<file path="src/rtl/conv_sequencer.sv">
// Sequencer for the convolution/pooling datapath: loads packed weights per filter,
// runs mapping and conv, counts output pixels on flag edges, and waits for pooling.
module conv_sequencer #(
   parameter int COL      = 32,
   parameter int W_SETTLE = 13,
   parameter int MAP_LAT  = 163,
   parameter int PIX_W    = 10
) (
   input  logic             clk,
   input  logic             rst,
   input  logic             cfg_go,
   input  logic [4:0]       weight_dim,
   input  logic [5:0]       num_filter,
   input  logic [PIX_W-1:0] out_pixels,
   input  logic [31:0]      s_wdata,
   input  logic             s_wvalid,
   output logic             s_wready,
   output logic [31:0]      weight_in,
   output logic [COL-1:0]   weight_en,
   output logic             start,
   output logic             conv_ctrl,
   output logic             fifo_en,
   input  logic             flag,
   input  logic [COL-1:0]   pooling_finish,
   output logic             busy,
   output logic             done,
   output logic             err
);

   localparam int TMR_W = $clog2((MAP_LAT > W_SETTLE) ? MAP_LAT : W_SETTLE) + 1;

   typedef enum logic [2:0] {
      S_IDLE, S_LOAD, S_SETTLE, S_MAP, S_CONV, S_DRAIN, S_DONE
   } state_t;

   state_t             state;
   logic [4:0]         nw_q;
   logic [5:0]         nf_q;
   logic [PIX_W-1:0]   npix_q;
   logic [COL-1:0]     mask_q;
   logic [5:0]         f_q;
   logic [4:0]         wcnt;
   logic [TMR_W-1:0]   tmr;
   logic [PIX_W-1:0]   pcnt;
   logic               flag_q;

   logic [4:0]         nw_calc;
   logic               cfg_bad;
   logic               pool_ok;
   logic               flag_rise;

   function automatic logic [COL-1:0] onehot(input logic [5:0] idx);
      logic [COL-1:0] v;
      v = '0;
      for (int i = 0; i < COL; i++)
         if (i == int'(idx)) v[i] = 1'b1;
      return v;
   endfunction

   function automatic logic [COL-1:0] low_mask(input logic [5:0] n);
      logic [COL-1:0] v;
      v = '0;
      for (int i = 0; i < COL; i++)
         if (i < int'(n)) v[i] = 1'b1;
      return v;
   endfunction

   // ceil(weight_dim/2) without needing a sixth bit
   assign nw_calc   = {1'b0, weight_dim[4:1]} + {4'b0, weight_dim[0]};
   assign cfg_bad   = (num_filter == 6'd0) || (int'(num_filter) > COL) ||
                      (weight_dim == 5'd0) || (out_pixels == '0);
   assign pool_ok   = &(pooling_finish | ~mask_q);
   assign flag_rise = flag && !flag_q;

   always_ff @(posedge clk) begin
      if (rst) begin
         state     <= S_IDLE;
         nw_q      <= '0;
         nf_q      <= '0;
         npix_q    <= '0;
         mask_q    <= '0;
         f_q       <= '0;
         wcnt      <= '0;
         tmr       <= '0;
         pcnt      <= '0;
         flag_q    <= 1'b0;
         s_wready  <= 1'b0;
         weight_in <= '0;
         weight_en <= '0;
         start     <= 1'b0;
         conv_ctrl <= 1'b0;
         fifo_en   <= 1'b0;
         busy      <= 1'b0;
         done      <= 1'b0;
         err       <= 1'b0;
      end else begin
         // flag history runs in every state so a level held across states is one edge
         flag_q <= flag;
         err    <= 1'b0;
         done   <= 1'b0;
         case (state)
            S_IDLE: begin
               if (cfg_go) begin
                  if (cfg_bad) begin
                     err <= 1'b1;
                  end else begin
                     nw_q      <= nw_calc;
                     nf_q      <= num_filter;
                     npix_q    <= out_pixels;
                     mask_q    <= low_mask(num_filter);
                     f_q       <= '0;
                     wcnt      <= '0;
                     pcnt      <= '0;
                     weight_en <= onehot(6'd0);
                     s_wready  <= 1'b1;
                     busy      <= 1'b1;
                     state     <= S_LOAD;
                  end
               end
            end
            S_LOAD: begin
               if (s_wvalid && s_wready) begin
                  weight_in <= s_wdata;
                  wcnt      <= wcnt + 5'd1;
                  if (wcnt + 5'd1 == nw_q) begin
                     s_wready <= 1'b0;
                     tmr      <= '0;
                     state    <= S_SETTLE;
                  end
               end
            end
            S_SETTLE: begin
               if (tmr == TMR_W'(W_SETTLE - 1)) begin
                  tmr <= '0;
                  if (f_q + 6'd1 < nf_q) begin
                     f_q       <= f_q + 6'd1;
                     wcnt      <= '0;
                     weight_en <= onehot(f_q + 6'd1);
                     s_wready  <= 1'b1;
                     state     <= S_LOAD;
                  end else begin
                     weight_en <= '0;
                     start     <= 1'b1;
                     state     <= S_MAP;
                  end
               end else begin
                  tmr <= tmr + TMR_W'(1);
               end
            end
            S_MAP: begin
               if (tmr == TMR_W'(MAP_LAT - 1)) begin
                  conv_ctrl <= 1'b1;
                  fifo_en   <= 1'b1;
                  state     <= S_CONV;
               end else begin
                  tmr <= tmr + TMR_W'(1);
               end
            end
            S_CONV: begin
               if (flag_rise) begin
                  pcnt <= pcnt + PIX_W'(1);
                  if (pcnt + PIX_W'(1) == npix_q) state <= S_DRAIN;
               end
            end
            S_DRAIN: begin
               if (pool_ok) begin
                  done      <= 1'b1;
                  start     <= 1'b0;
                  conv_ctrl <= 1'b0;
                  fifo_en   <= 1'b0;
                  state     <= S_DONE;
               end
            end
            S_DONE: begin
               busy  <= 1'b0;
               state <= S_IDLE;
            end
            default: state <= S_IDLE;
         endcase
      end
   end

endmodule
</file>
<file path="config.mk">
export PLATFORM = asap7
export DESIGN_NAME = conv_sequencer
export DESIGN_NICKNAME = d
export VERILOG_FILES = /design/src/rtl/conv_sequencer.sv
export SDC_FILE = /design/constraint.sdc
export NUM_CORES = 1
export LEC_CHECK = 0
export ABC_AREA = 0
export BUFFER_PORTS_ARGS = -buffer_cell BUFx2_ASAP7_75t_R
export CAP_MARGIN = 20
export CORE_MARGIN = 1.2
export CORE_UTILIZATION = 25
export CORNER = WC
export DETAILED_ROUTE_END_ITERATION = 8
export SKIP_LAST_GASP = 1
export SYNTH_ARGS = -nofsm -noshare
export SYNTH_HDL_FRONTEND = slang
export SYNTH_SLANG_ARGS = --single-unit
</file>
<file path="constraint.sdc">
# times in ps, capacitances in fF
create_clock -name clk -period 1290 [get_ports clk]
set_input_delay 258 -clock clk [delete_from_list [all_inputs] [get_ports clk]]
set_output_delay 258 -clock clk [all_outputs]
set_load 2 [all_outputs]
</file>
# Yosys cells after proc, flatten, opt, wreduce, memory -nomap -nowiden
# Cells that the tools add are included.
[word_totals]
elab_cells = 265
ff_bits = 157
input_bits = 90
out_inout_bits = 71
[classes]
n_bitwise = 6
n_lt_le_gt_ge = 34
n_eq_ne = 53
mux = 116
add_sub_neg = 5
n_reduce_logical = 33
[ops]
columns = ["cell", "count"]
rows = [
  ["32-bit 2-to-1 mux", 4],
  ["6-bit equality test (first input constant)", 16],
  ["5-bit by 6-bit less-than comparator with 1-bit output (first input constant)", 16],
  ["1-bit 2-to-1 mux", 76],
  ["32-bit case mux with 2 select lines", 1],
  ["5-bit by 6-bit equality test with 1-bit output (first input constant)", 8],
  ["4-bit by 6-bit less-than comparator with 1-bit output (first input constant)", 8],
  ["9-bit 2-to-1 mux", 4],
  ["32-bit inverter", 1],
  ["32-bit OR", 1],
  ["32-bit AND reduction", 1],
  ["10-bit 2-to-1 mux", 3],
  ["3-bit 2-to-1 mux", 9],
  ["9-bit case mux with 3 select lines", 1],
  ["5-bit 2-to-1 mux", 5],
  ["4-bit by 6-bit equality test with 1-bit output (first input constant)", 4],
  ["3-bit by 6-bit less-than comparator with 1-bit output (first input constant)", 4],
  ["6-bit 2-to-1 mux", 4],
  ["2-bit inequality test (second input constant)", 12],
  ["10-bit case mux with 2 select lines", 1],
  ["3-bit case mux with 6 select lines", 1],
  ["4-bit AND reduction", 4],
  ["5-bit case mux with 3 select lines", 1],
  ["3-bit by 6-bit equality test with 1-bit output (first input constant)", 2],
  ["39 further kinds", 60],
]

# Depth between registers and ports, before layout
# Gate-level depths: netlist of run 1.
[logic_depth]
depth_word = 7
mapped_depth = 11
ltp_nobuf = 8

# Worst setup path after synthesis of run 1
# OpenSTA, ideal clock, no wires.
[synth_timing]
path_kind = "input -> register"
start = "input port num_filter[3]"
end = "register weight_en[4]"
t_arrival_ps = 714.7
setup_slack_ps = 545.4
path_buffers = 2
t_required_ps = 1260.1
stages = 10
setup_time_ps = 29.9
cell_sequence = "BUFx3 > OR5x1 > XOR2x2 > AND3x1 > BUFx3 > AO21x2 > NAND2x1 > OR3x4 > OR4x1 > AOI21x1"
[synth_between]
elab_chain_cells = 6
elab_cells_between_ends = 7
cone_classes = "1 x order compare; 1 x eq/ne; 5 x reduce/logical"
[synth_lines]
columns = ["element", "line_no", "source"]
rows = [
  ["start, declared", "13", "input logic [5:0] num_filter,"],
  ["6-bit greater-than comparator / 6-bit logical NOT (equally long branches)", "70", "assign cfg_bad = (num_filter == 6'd0) || (int'(num_filter) > COL) ||"],
  ["1-bit logical OR * (2 in a row)", "70", ""],
  ["1-bit logical OR *", "71", "(weight_dim == 5'd0) || (out_pixels == '0);"],
  ["2-bit inequality test (no source line) *", "n/a", ""],
  ["4-bit AND reduction (no source line) *", "n/a", ""],
  ["end signal, assigned", "114", "weight_en <= onehot(6'd0);"],
  ["end signal, assigned", "138", "weight_en <= onehot(f_q + 6'd1);"],
  ["end, declared", "19", "output logic [COL-1:0] weight_en,"],
]
# Mark *: on every way between the ends. The rest lies on a longest branch, timed or not.
# A chain may end at the register's enable or synchronous reset.

# Worst setup path in the final report of run 1
[layout_timing]
start = "input port num_filter[2]"
end = "register weight_en[4]"
# The elaborated chain is that of the path after synthesis.

==> metrics.txt, run 1 <==
# TYPE chip_impl_metric gauge
chip_impl_metric{name="clockBufferDepth",unit=""} 2
chip_impl_metric{name="grt_first_pass_wirelength",unit="mm"} 4.278
chip_impl_metric{name="yosys_register_bits",unit=""} 156
chip_impl_metric{name="yosys_warnings",unit=""} 1
chip_impl_info{name="hold_start",value="mask_q[0]"} 1
chip_impl_metric{name="timing.fmax",unit="MHz"} 1168
chip_impl_metric{name="preCtsSetupSlack",unit="ps"} 330.6
chip_impl_metric{name="floorplan.io_pins",unit=""} 161
chip_impl_metric{name="die-area",unit="um^2"} 605.8
chip_impl_metric{name="final_critical_path_setup_slack",unit="ps"} 434.0
chip_impl_metric{name="place_congestion",unit=""} 0.5354
chip_impl_info{name="worst_hold_path_type",value="reg -> reg"} 1
chip_impl_metric{name="detail_route.wl_per_cell",unit="um"} 2.282
chip_impl_metric{name="slew_headroom",unit=""} 0.2354
chip_impl_metric{name="floorplan.initialDensity",unit=""} 0.2547
chip_impl_metric{name="path_max_fanout",unit=""} 23
chip_impl_info{name="crit_path_cell_trace",value="BUFx2 > OR5x1 > XOR2x2 > AND3x1 > AO21x2 > NAND2x1 > OR3x4 > OR4x1 > AOI21x1"} 1
chip_impl_metric{name="cts_inserted_buffers",unit=""} 17
chip_impl_metric{name="critPathMaxStageDelay",unit="ps"} 110
chip_impl_info{name="cp_slowest_cell",value="OR3x4"} 1
chip_impl_metric{name="post_cts.resized_instances",unit=""} 0
chip_impl_metric{name="via_count_of_the_first_global_routing_pass",unit=""} 8003
chip_impl_metric{name="final_antenna_net_count",unit=""} 0
chip_impl_metric{name="dr_pass1_iterations",unit=""} 4
chip_impl_metric{name="dp_hpwl",unit="mm"} 2.037
chip_impl_metric{name="routed-wl-m4",unit="um"} 242
chip_impl_metric{name="vias",unit=""} 8694
chip_impl_metric{name="detailedRoute.firstIterationViolations",unit=""} 168
chip_impl_metric{name="p_leak",unit="nW"} 1825
chip_impl_metric{name="antenna_diode_count",unit=""} 0
chip_impl_metric{name="post-route-util",unit=""} 0.2842
chip_impl_metric{name="nets",unit=""} 1138
chip_impl_metric{name="synth_area",unit="um^2"} 123.3
chip_impl_metric{name="clock_insertion_delay_at_the_later_pin_of_the_skew_report",unit="ps"} 118
chip_impl_metric{name="final_period_minus_worst_setup_slack",unit="ps"} 856.0
chip_impl_metric{name="die_h",unit="um"} 24.61
chip_impl_metric{name="gr-total-overflow",unit=""} 0
chip_impl_info{name="clockRootBuffer",value="BUFx8"} 1
chip_impl_info{name="mostFrequentLayoutCell",value="BUFx2"} 1
chip_impl_info{name="timing.critical_path.from_type",value="input pin"} 1
chip_impl_metric{name="clock_sink_count",unit=""} 156
chip_impl_metric{name="power_density",unit="nW/um^2"} 2896
chip_impl_metric{name="std_cell_rows",unit=""} 81
chip_impl_metric{name="finalCritPeriodShare",unit=""} 0.6636
chip_impl_metric{name="slew_violations",unit=""} 0
chip_impl_info{name="grt_setup_unrepaired",value="false"} 1
chip_impl_metric{name="clkTransAtPathRegs",unit="ps"} 20
chip_impl_metric{name="worst_clock_skew",unit="ps"} 10.09
chip_impl_metric{name="cp_data_arrival_time",unit="ps"} 935
chip_impl_metric{name="layout-area-overhead-vs-synth",unit="%"} 11.57
chip_impl_metric{name="place.port_buffers",unit=""} 160
chip_impl_metric{name="cap_violations",unit=""} 0
chip_impl_metric{name="synth_cells",unit=""} 1007
chip_impl_metric{name="syn_area_per_cell",unit="um^2"} 0.1225
chip_impl_metric{name="die_width",unit="um"} 24.61
chip_impl_metric{name="finalHoldViolCount",unit=""} 0
chip_impl_metric{name="critical_path_rt",unit="ps"} 1369
chip_impl_metric{name="vias_per_cell",unit=""} 7.115
chip_impl_metric{name="final_setup_violating_endpoints",unit=""} 0
chip_impl_metric{name="post-cts-setup-buffer-count",unit=""} 0
chip_impl_info{name="cts_tree",value="built"} 1
chip_impl_metric{name="clock_tree.htree_level_count",unit=""} 4
chip_impl_metric{name="cts_hold_repair.buffers",unit=""} 0
chip_impl_info{name="startpoint",value="num_filter[2]"} 1
chip_impl_metric{name="layout-drive-gt1-share",unit=""} 0.3547
chip_impl_info{name="status",value="complete, no violations"} 1
chip_impl_metric{name="drt_drc_violations_left",unit=""} 0
chip_impl_metric{name="setup_total_negative_slack",unit="ps"} 0
chip_impl_info{name="r2r_start",value="state[2]"} 1
chip_impl_metric{name="groute.usage.overall",unit=""} 0.05573
chip_impl_metric{name="grt_max_degree",unit=""} 55
chip_impl_metric{name="placeableCoreArea",unit="um^2"} 484.2
chip_impl_metric{name="tightest_slew",unit="ps"} 244.7
chip_impl_metric{name="synthesis.nets",unit=""} 1097
chip_impl_metric{name="vdd.ir_drop.worst",unit="mV"} 0.9118
chip_impl_metric{name="yosys.cell_types.count",unit=""} 37
chip_impl_metric{name="synth.yosys.seq_area_share",unit=""} 0.3688
chip_impl_info{name="worstSetupPathType",value="in -> reg"} 1
chip_impl_info{name="cp-end-kind",value="flip-flop"} 1
chip_impl_metric{name="route.final.wire_length",unit="mm"} 2.788
chip_impl_info{name="layout.cells.most_common_list",value="BUFx2 (166), DFFHQNx1 (156), INVx1 (111)"} 1
chip_impl_metric{name="drt-m2-wl",unit="mm"} 1.142
chip_impl_metric{name="detailroute.wirelength.m3",unit="mm"} 1.310
## synthesized netlist by cell type (all sizes together)
library cell	instances	share of area
OAI21	17	0.016
OR5	4	0.0038
OR2	12	0.0087
AOI21	34	0.032
AOI221	2	0.0033
AND2	23	0.017
NAND3	3	0.0039
INV	112	0.040
NAND2	49	0.035
AND4	10	0.0083
OR3	63	0.045
OR4	25	0.021
OA211	76	0.072
AO31	1	0.0019
AO221	1	0.0012
AND5	5	0.0047
AO21	90	0.064
DFFHQN	156	0.37
NOR3	1	0.0013
BUF	145	0.089
XOR2	10	0.013
AND3	29	0.021
AO32	14	0.013
AOI211	2	0.0028
OA21	30	0.025
NOR2	52	0.039
OAI22	22	0.026
XNOR2	19	0.025
## final cells by class
cell class | instances | area (um^2)
Clock buffer | 27 | 7.932
Clock inverter | 4 | 0.3353
Fill cell | 2122 | 346.6
Inverter | 112 | 4.928
Multi-Input combinational cell | 594 | 61.99
Sequential cell | 156 | 45.49
Tap cell | 162 | 4.724
Timing Repair Buffer | 167 | 12.22
## state kept, by name, summed over array words and instances (netlist names), 3 cells and up
register and flops:
weight_in 32, mask_q 31, state 3, f_q 6, nf_q 6, wcnt 5, npix_q 10, nw_q 5
weight_en 32, pcnt 10, tmr 9
## final timing paths
path / endpoint / cells after the start / slack, ps
max: weight_en[4] / 9 / 434
min: mask_q[0] / 1 / 86
max reg2reg: weight_en[4] / 8 / 559
min reg2reg: mask_q[0] / 1 / 86
## metal layers
layer | global-route usage | up-vias | share of wire
M2 | 0.1237 | 4689 | 0.41
M3 | 0.1064 | 440 | 0.47
M1 | - | 3472 | -
M7 | 0 | - | 0
M4 | 0.02511 | 93 | 0.087
M5 | 0.01843 | 0 | 0.033
M6 | 0 | 0 | 0
## power breakdown
group | switching [W] | internal [W] | leakage, nW
Clock | 0.0000500 | 0.000105 | 178
Combinational | 0.0000556 | 0.0000448 | 1240
Sequential | 0.00000918 | 0.000132 | 403
Total | 0.000115 | 0.000282 | 1820
## cell families (layout without fill, tap and decap cells)
family | Yosys count | after routing | synth area share
AO/OA/AOI/OAI | 289 | 289 | 0.2573
buffers and inverters | 257 | 310 | 0.1286
flip-flops | 156 | 156 | 0.3688
AND/OR/NAND/NOR | 276 | 276 | 0.2074
XOR/XNOR | 29 | 29 | 0.03783
## critical path, delay by kind of cell
kind	cells	cell delay [ps]
and+or+nand+nor	5	440
AOI/OAI and AO/OA	2	119
xor gates and xnor gates	1	54
buffers and inverters	1	48
## stage by stage
step | total power (W) | cell area [um^2] | std cells | hold slack, ps
after floorplan | 0.0002384 | 123.3 | 1007 | 82.08
after global placement | 0.0002470 | 129.4 | 1191 | 85.72
after detailed placement | 0.0002472 | 129.4 | 1191 | 85.34
after CTS | 0.0004016 | 137.6 | 1222 | 86.38
after global routing | 0.0004119 | 137.6 | 1222 | 89.66
final | 0.0003985 | 137.6 | 1222 | 86.38
No activity file was read; power rests on OpenSTA's default activity.
==> run 2: changes to the inputs <==
Settings changed: ABC_AREA 0 to 1.
Clock period 1290 ps to 900 ps, I/O delays scaled along.
==> run 2 against run 1 <==
  * Global-route usage about the same
  * Die area up 7.9%
  * Worst setup slack worse by 230 ps
  * Non-clock buffer count up 1
  * Final area up 10%
  * Via count up 6.1%
  * First-iteration DRC count down 15%
  * Cell count up 14%
  * Critical path depth up 3
  * Utilization up 0.13 points
  * Register-to-register slack worse by 350 ps
  * Sequential cell count unchanged
  * Critical path type is now reg -> reg
  * Critical endpoint is now f_q[1]
==> metrics.txt, run 2 <==
# TYPE chip_impl_metric gauge
chip_impl_metric{name="drt_drc_violations_left",unit=""} 0
chip_impl_metric{name="drt-m2-wl",unit="mm"} 1.275
chip_impl_info{name="cts_tree",value="built"} 1
chip_impl_metric{name="tightest_slew",unit="ps"} 263.7
chip_impl_metric{name="multiInputGateArea",unit="um^2"} 73.28
chip_impl_metric{name="synth_fa_ha_area_frac",unit=""} 0.0009783
chip_impl_metric{name="preCtsSetupSlack",unit="ps"} 170.3
chip_impl_metric{name="std_cell_rows",unit=""} 85
chip_impl_info{name="startpoint",value="state[2]"} 1
chip_impl_metric{name="timing.fmax",unit="MHz"} 1441
chip_impl_metric{name="cap_violations",unit=""} 0
chip_impl_metric{name="post_synthesis_share_of_cell_area_spent_on_xor_and_xnor_gates",unit=""} 0.03109
chip_impl_metric{name="post-cts-setup-buffer-count",unit=""} 0
chip_impl_metric{name="antenna_diode_count",unit=""} 0
chip_impl_metric{name="cts_inserted_buffers",unit=""} 17
chip_impl_info{name="synth_comb_area_leader",value="simple AND/OR/NAND/NOR gates"} 1
chip_impl_metric{name="area.sequential",unit="um^2"} 45.49
chip_impl_metric{name="slew_headroom",unit=""} 0.1759
chip_impl_metric{name="groute.usage.overall",unit=""} 0.05527
chip_impl_metric{name="total_power",unit="W"} 0.0006493
chip_impl_metric{name="routed-wl-m4",unit="um"} 227
chip_impl_metric{name="clockBufferDepth",unit=""} 2
chip_impl_metric{name="yosys.cell_types.count",unit=""} 32
chip_impl_info{name="regToRegEndpoint",value="f_q[1]"} 1
chip_impl_metric{name="clock_tree.htree_level_count",unit=""} 4
chip_impl_metric{name="placeableCoreArea",unit="um^2"} 530.4
chip_impl_info{name="status",value="complete, no violations"} 1
chip_impl_metric{name="synth_simple_gate_area_frac",unit=""} 0.2785
chip_impl_info{name="worstSetupPathType",value="reg -> reg"} 1
chip_impl_metric{name="layout-area-overhead-vs-synth",unit="%"} 12.92
chip_impl_metric{name="final_antenna_net_count",unit=""} 0
chip_impl_metric{name="grt_first_pass_wirelength",unit="mm"} 4.513
chip_impl_metric{name="path_max_fanout",unit=""} 14
chip_impl_metric{name="hold_ws",unit="ps"} 84.61
chip_impl_metric{name="clock_sink_count",unit=""} 156
chip_impl_metric{name="vias_per_cell",unit=""} 6.638
chip_impl_info{name="layout.cells.most_common_list",value="BUFx2 (167), INVx1 (158), DFFHQNx1 (156)"} 1
chip_impl_info{name="grt_setup_unrepaired",value="false"} 1
chip_impl_metric{name="place.port_buffers",unit=""} 160
chip_impl_info{name="top_regs",value="weight_en: 32 flops, weight_in: 32 flops, mask_q: 31 flops"} 1
chip_impl_metric{name="final_period_minus_worst_setup_slack",unit="ps"} 693.7
chip_impl_metric{name="yosys_warnings",unit=""} 1
chip_impl_metric{name="detailedRoute.firstIterationViolations",unit=""} 143
chip_impl_info{name="mostFrequentLayoutCell",value="BUFx2"} 1
chip_impl_info{name="synthTopCellsByCount",value="INVx1 (163), DFFHQNx1 (156), NAND2x1 (129), NOR2x1 (106), BUFx2 (93)"} 1
chip_impl_metric{name="finalHoldViolCount",unit=""} 0
chip_impl_metric{name="async_flop_share",unit=""} 0
chip_impl_metric{name="synthesis.nets",unit=""} 1212
chip_impl_info{name="hold_start",value="mask_q[0]"} 1
chip_impl_info{name="top_signal_layer_used",value="M5"} 1
chip_impl_metric{name="final_critical_path_setup_slack",unit="ps"} 206.3
chip_impl_info{name="synth_most_common_cell",value="INVx1"} 1
chip_impl_metric{name="yosysTopAreaCellShare",unit=""} 0.3391
chip_impl_metric{name="die-area",unit="um^2"} 653.5
chip_impl_metric{name="dr_pass1_iterations",unit=""} 4
chip_impl_metric{name="route.final.wire_length",unit="mm"} 2.932
chip_impl_info{name="timing.critical_path.to",value="f_q[1]"} 1
chip_impl_metric{name="clkTransAtPathRegs",unit="ps"} 21
chip_impl_metric{name="cp_data_arrival_time",unit="ps"} 780
chip_impl_metric{name="clock_insertion_delay_at_the_later_pin_of_the_skew_report",unit="ps"} 118
chip_impl_metric{name="share_of_the_synthesized_area_in_compound_gates_ao_oa_aoi_oai",unit=""} 0.2358
chip_impl_info{name="yosys_most_used_dff",value="DFFHQNx1"} 1
chip_impl_metric{name="layout-drive-gt1-share",unit=""} 0.3011
chip_impl_metric{name="final_setup_violating_endpoints",unit=""} 0
chip_impl_metric{name="critical_path_rt",unit="ps"} 986
chip_impl_metric{name="detail_route.wl_per_cell",unit="um"} 2.111
chip_impl_metric{name="placedInstanceArea",unit="um^2"} 143.7
chip_impl_metric{name="slew_violations",unit=""} 0
chip_impl_metric{name="fillerInstances",unit=""} 2363
chip_impl_info{name="cp-end-kind",value="flip-flop"} 1
chip_impl_metric{name="nets",unit=""} 1296
chip_impl_metric{name="synth_cells",unit=""} 1122
chip_impl_info{name="timing.critical_path.from_type",value="flip-flop"} 1
chip_impl_metric{name="via_count_of_the_first_global_routing_pass",unit=""} 8592
chip_impl_metric{name="cts_hold_repair.buffers",unit=""} 0
chip_impl_metric{name="grt_max_degree",unit=""} 75
chip_impl_metric{name="place_congestion",unit=""} 0.5379
chip_impl_metric{name="floorplan.initialDensity",unit=""} 0.2529
chip_impl_metric{name="ff2ff_setup_slack",unit="ps"} 206
chip_impl_metric{name="worst_clock_skew",unit="ps"} 9.469
chip_impl_metric{name="synth_area",unit="um^2"} 134.1
chip_impl_info{name="synth_area_leaders",value="DFFHQNx1 (34%), NAND2x1 (8.4%), AOI21x1 (7.4%)"} 1
chip_impl_metric{name="detailroute.wirelength.m3",unit="mm"} 1.303
chip_impl_metric{name="finalCritPeriodShare",unit=""} 0.7708
chip_impl_metric{name="dp_hpwl",unit="mm"} 2.236
chip_impl_metric{name="timing.reg2reg.worst_path_depth",unit=""} 12
chip_impl_info{name="r2r_start",value="state[2]"} 1
chip_impl_metric{name="die_width",unit="um"} 25.56
chip_impl_metric{name="gr-total-overflow",unit=""} 0
chip_impl_metric{name="p_leak",unit="nW"} 1907
chip_impl_metric{name="floorplan.io_pins",unit=""} 161
chip_impl_metric{name="setup_total_negative_slack",unit="ps"} 0
chip_impl_metric{name="vdd.ir_drop.worst",unit="mV"} 1.178
chip_impl_info{name="worst_hold_path_type",value="reg -> reg"} 1
chip_impl_metric{name="vias",unit=""} 9220
chip_impl_metric{name="synth.yosys.seq_area_share",unit=""} 0.3391
chip_impl_metric{name="die_h",unit="um"} 25.56
chip_impl_metric{name="power_density",unit="nW/um^2"} 4287
chip_impl_metric{name="yosys_register_bits",unit=""} 156
chip_impl_metric{name="syn_area_per_cell",unit="um^2"} 0.1196
chip_impl_info{name="cell_accounting_for_the_most_synthesized_area",value="DFFHQNx1"} 1
chip_impl_info{name="clockRootBuffer",value="BUFx8"} 1
chip_impl_metric{name="post_cts.resized_instances",unit=""} 0
chip_impl_metric{name="postLayoutCellArea",unit="um^2"} 151.5
run 2: cell count changes after synthesis, sizes merged, moves of 20 or more:
cell | before | now
AO21 | 90 | 56
AOI21 | 34 | 85
BUF | 145 | 103
INV | 112 | 167
NAND2 | 49 | 138
NAND3 | 3 | 24
NOR2 | 52 | 113
OA211 | 76 | 52
OR3 | 63 | 43
OR4 | 25 | 1
run 2: layout make-up:
type	instances	share of cell area
multi-input combinational	696	0.4838
timing repair buffer	168	0.08211
sequential	156	0.3003
tap	170	0.03273
clock buffer	24	0.04620
inverter	167	0.04957
clock inverter	8	0.005294
run 2: where the power goes:
part	total [W]	internal [W]	switching, W
logic	0.000219	0.0000809	0.000137
clock network	0.000211	0.000135	0.0000755
registers	0.000219	0.000199	0.0000200
total	0.000649	0.000415	0.000233
run 2: cell families (layout without fill, tap and decap cells):
kind of cell / after synthesis / count (layout)
AND/OR/NAND/NOR: 389 / 389
AO/OA/AOI/OAI: 280 / 280
buffers and inverters: 270 / 367
flip-flops: 156 / 156
XOR/XNOR: 26 / 26
adder cells (fa/ha/maj): 1 / 1
run 2: worst min path at each step:
stage | slack, ps | end | depth (start not counted)
floorplan | 76 | fifo_en | 1
global placement | 85 | mask_q[0] | 1
detailed placement | 86 | mask_q[0] | 1
CTS | 86 | mask_q[0] | 1
global route | 87 | mask_q[0] | 1
finish | 85 | mask_q[0] | 1
run 2: stage by stage:
| stage | cells | utilization |
|---|---|---|
| after floorplan | 1122 | - |
| after global routing | 1389 | 0.2856 |
| after detailed placement | 1357 | 0.2709 |
| final | 1389 | 0.2856 |
| after global placement | 1357 | 0.2709 |
| after CTS | 1389 | 0.2856 |
run 2: metal layers:
layer  vias up  track usage
M7           -            0
M6           0            0
M5           0      0.02115
M4         108      0.01986
M3         426      0.09942
M2        4945       0.1314
M1        3741            -
run 2: critical path, stage by stage (launching register included):
cell and delay, ps:
DFFHQNx1 113, NAND2x1 66, NOR2x2 56, INVx3 46, AOI21x1 38, AOI21x1 42
INVx1 30, NOR2x1 28, BUFx2 76, OAI21x1 83, INVx2 39, NAND2x1 21
AOI21x1 18
==> run 3: changes to the inputs <==
Settings changed: ABC_AREA 1 to 0.
Clock period 900 ps to 674 ps, I/O delays scaled along.
==> run 3 against run 2 <==
  * Clock power grew 33%
  * First-iteration DRC count grew 30%
  * Largest cell class unchanged
  * Global-route usage up 0.22 points
  * Hold slack got worse by 22 ps
  * Sequential cell count stayed put
  * Power is 16% higher
  * Critical endpoint is now weight_en[28]
==> metrics.txt, run 3 (synthesized netlist as in run 1, its figures left out) <==
# TYPE chip_impl_metric gauge
chip_impl_metric{name="die_width",unit="um"} 24.61
chip_impl_info{name="worstHoldEndpoint",value="flag_q"} 1
chip_impl_metric{name="finalCritPeriodShare",unit=""} 0.8615
chip_impl_metric{name="placeableCoreArea",unit="um^2"} 484.2
chip_impl_metric{name="layout-drive-gt1-share",unit=""} 0.3713
chip_impl_metric{name="grt_max_degree",unit=""} 50
chip_impl_metric{name="die-area",unit="um^2"} 605.8
chip_impl_info{name="hold_start",value="flag"} 1
chip_impl_metric{name="std_cell_rows",unit=""} 81
chip_impl_metric{name="timing.reg2reg.worst_path_depth",unit=""} 9
chip_impl_metric{name="tightest_slew",unit="ps"} 207.1
chip_impl_metric{name="grt_first_pass_wirelength",unit="mm"} 4.415
chip_impl_metric{name="vias",unit=""} 8834
chip_impl_info{name="layout.cells.most_common_list",value="BUFx2 (190), DFFHQNx1 (156), INVx1 (111)"} 1
chip_impl_metric{name="setup_total_negative_slack",unit="ps"} 0
chip_impl_metric{name="dr_pass1_iterations",unit=""} 4
chip_impl_metric{name="floorplan.initialDensity",unit=""} 0.2547
chip_impl_metric{name="route.final.wire_length",unit="mm"} 2.852
chip_impl_info{name="clockRootBuffer",value="BUFx8"} 1
chip_impl_metric{name="post-route-util",unit=""} 0.2882
chip_impl_metric{name="finalHoldViolCount",unit=""} 0
chip_impl_metric{name="slew_headroom",unit=""} 0.3528
chip_impl_metric{name="final_antenna_net_count",unit=""} 0
chip_impl_metric{name="vias_per_cell",unit=""} 7.067
chip_impl_metric{name="cts_hold_repair.buffers",unit=""} 0
chip_impl_info{name="cp-end-kind",value="flip-flop"} 1
chip_impl_info{name="worst_hold_path_type",value="in -> reg"} 1
chip_impl_metric{name="place_congestion",unit=""} 0.5334
chip_impl_metric{name="clock_tree.htree_level_count",unit=""} 4
chip_impl_metric{name="slew_violations",unit=""} 0
chip_impl_metric{name="clkTransAtPathRegs",unit="ps"} 19
chip_impl_metric{name="drt_drc_violations_left",unit=""} 0
chip_impl_info{name="regToRegEndpoint",value="weight_en[28]"} 1
chip_impl_metric{name="p_leak",unit="nW"} 1853
chip_impl_metric{name="final_setup_violating_endpoints",unit=""} 0
chip_impl_metric{name="worst_clock_skew",unit="ps"} 9.421
chip_impl_info{name="top_regs",value="weight_en: 32 flops, weight_in: 32 flops, mask_q: 31 flops"} 1
chip_impl_metric{name="cap_violations",unit=""} 0
chip_impl_metric{name="postLayoutCellArea",unit="um^2"} 139.5
chip_impl_metric{name="floorplan.io_pins",unit=""} 161
chip_impl_metric{name="fillerInstances",unit=""} 2158
chip_impl_metric{name="path_max_fanout",unit=""} 12
chip_impl_metric{name="clock_insertion_delay_at_the_later_pin_of_the_skew_report",unit="ps"} 118
chip_impl_metric{name="total_power",unit="W"} 0.0007511
chip_impl_metric{name="placedInstanceArea",unit="um^2"} 131.5
chip_impl_metric{name="clock_sink_count",unit=""} 156
chip_impl_metric{name="detailedRoute.firstIterationViolations",unit=""} 186
chip_impl_metric{name="nets",unit=""} 1165
chip_impl_metric{name="place.port_buffers",unit=""} 160
chip_impl_metric{name="layout-area-overhead-vs-synth",unit="%"} 13.13
chip_impl_metric{name="cts_inserted_buffers",unit=""} 17
chip_impl_metric{name="dp_hpwl",unit="mm"} 2.114
chip_impl_info{name="grt_setup_unrepaired",value="false"} 1
chip_impl_info{name="mostFrequentLayoutCell",value="BUFx2"} 1
chip_impl_metric{name="via_count_of_the_first_global_routing_pass",unit=""} 8300
chip_impl_metric{name="post_cts.resized_instances",unit=""} 0
chip_impl_metric{name="cp_data_arrival_time",unit="ps"} 669
chip_impl_metric{name="critical_path_rt",unit="ps"} 763
chip_impl_metric{name="gr-total-overflow",unit=""} 0
chip_impl_metric{name="ff2ff_setup_slack",unit="ps"} 93
chip_impl_metric{name="die_h",unit="um"} 24.61
chip_impl_metric{name="vdd.ir_drop.worst",unit="mV"} 1.708
chip_impl_info{name="worstSetupPathType",value="reg -> reg"} 1
chip_impl_info{name="timing.critical_path.from_type",value="flip-flop"} 1
chip_impl_metric{name="clockBufferDepth",unit=""} 2
chip_impl_metric{name="post-cts-setup-buffer-count",unit=""} 0
chip_impl_metric{name="final_period_minus_worst_setup_slack",unit="ps"} 580.6
chip_impl_metric{name="holdPathStages",unit=""} 2
chip_impl_metric{name="detail_route.wl_per_cell",unit="um"} 2.282
chip_impl_metric{name="antenna_diode_count",unit=""} 0
chip_impl_metric{name="groute.usage.overall",unit=""} 0.05747
chip_impl_info{name="status",value="complete, no violations"} 1
chip_impl_metric{name="power_density",unit="nW/um^2"} 5383
chip_impl_info{name="r2r_start",value="f_q[0]"} 1
chip_impl_metric{name="timing.fmax",unit="MHz"} 1722
chip_impl_info{name="cts_tree",value="built"} 1
run 3: cell types whose count changed in the layout (fill, tap and decap cells not counted), moves of 13 or more:
cell,previous run,this run
OR3x1,43,62
AO21x1,56,89
AOI21x1,85,34
NAND2x1,129,49
OAI21x1,36,17
AO32x1,0,14
OR4x1,1,24
NAND3x1,24,3
XNOR2x2,3,18
OA211x2,52,76
NOR2x1,106,48
INVx1,158,111
XOR2x2,23,10
BUFx2,167,190
run 3: area by class of cell:
type,count,area (um^2),area share
Multi-Input combinational cell,594,61.99,0.4443
Sequential cell,156,45.49,0.3260
Timing Repair Buffer,194,14.41,0.1032
Clock buffer,24,6.998,0.05015
Inverter,112,4.928,0.03532
Tap cell,162,4.724,0.03385
Clock inverter,8,1.006,0.007209
run 3: layer usage:
metal,wire (um),up-vias,global-route usage
M7,0,-,0
M6,0,0,0
M5,101,0,0.01890
M4,240,97,0.02580
M3,1326,428,0.1080
M2,1183,4782,0.1298
M1,-,3527,-
run 3: worst max path at each step:
stage / start / end / slack (ps) / cells after the start
floorplan: num_filter[3] / weight_en[4] / 53 / 10
global placement: num_filter[4] / mask_q[9] / 39 / 9
CTS: f_q[0] / weight_en[28] / 91 / 9
detailed placement: num_filter[4] / nf_q[3] / 40 / 10
global route: f_q[0] / weight_en[16] / 71 / 9
finish: f_q[0] / weight_en[28] / 93 / 9
run 3: critical path, stage by stage (launching register included):
cell and delay, ps:
DFFHQNx1 80, BUFx2 63, INVx1 52, AO21x1 44
AO221x1 47, OR3x1 56, AO21x1 41, AO21x1 80
OR3x1 67, AOI21x1 19
run 3: stage by stage:
stage	instances	hold WS, ps	setup WS, ps
finish	1250	62.46	93.38
global route	1250	55.85	71.49
CTS	1250	57.54	91.36
detailed placement	1218	89.19	39.69
global placement	1218	88.31	39.27
floorplan	1007	82.08	52.64
run 3: power by group:
part	switching, W	internal [W]	leakage [nW]
sequential	0.0000173	0.000253	403
clock	0.000100	0.000180	165
combinational	0.000109	0.0000895	1280
total	0.000227	0.000523	1850
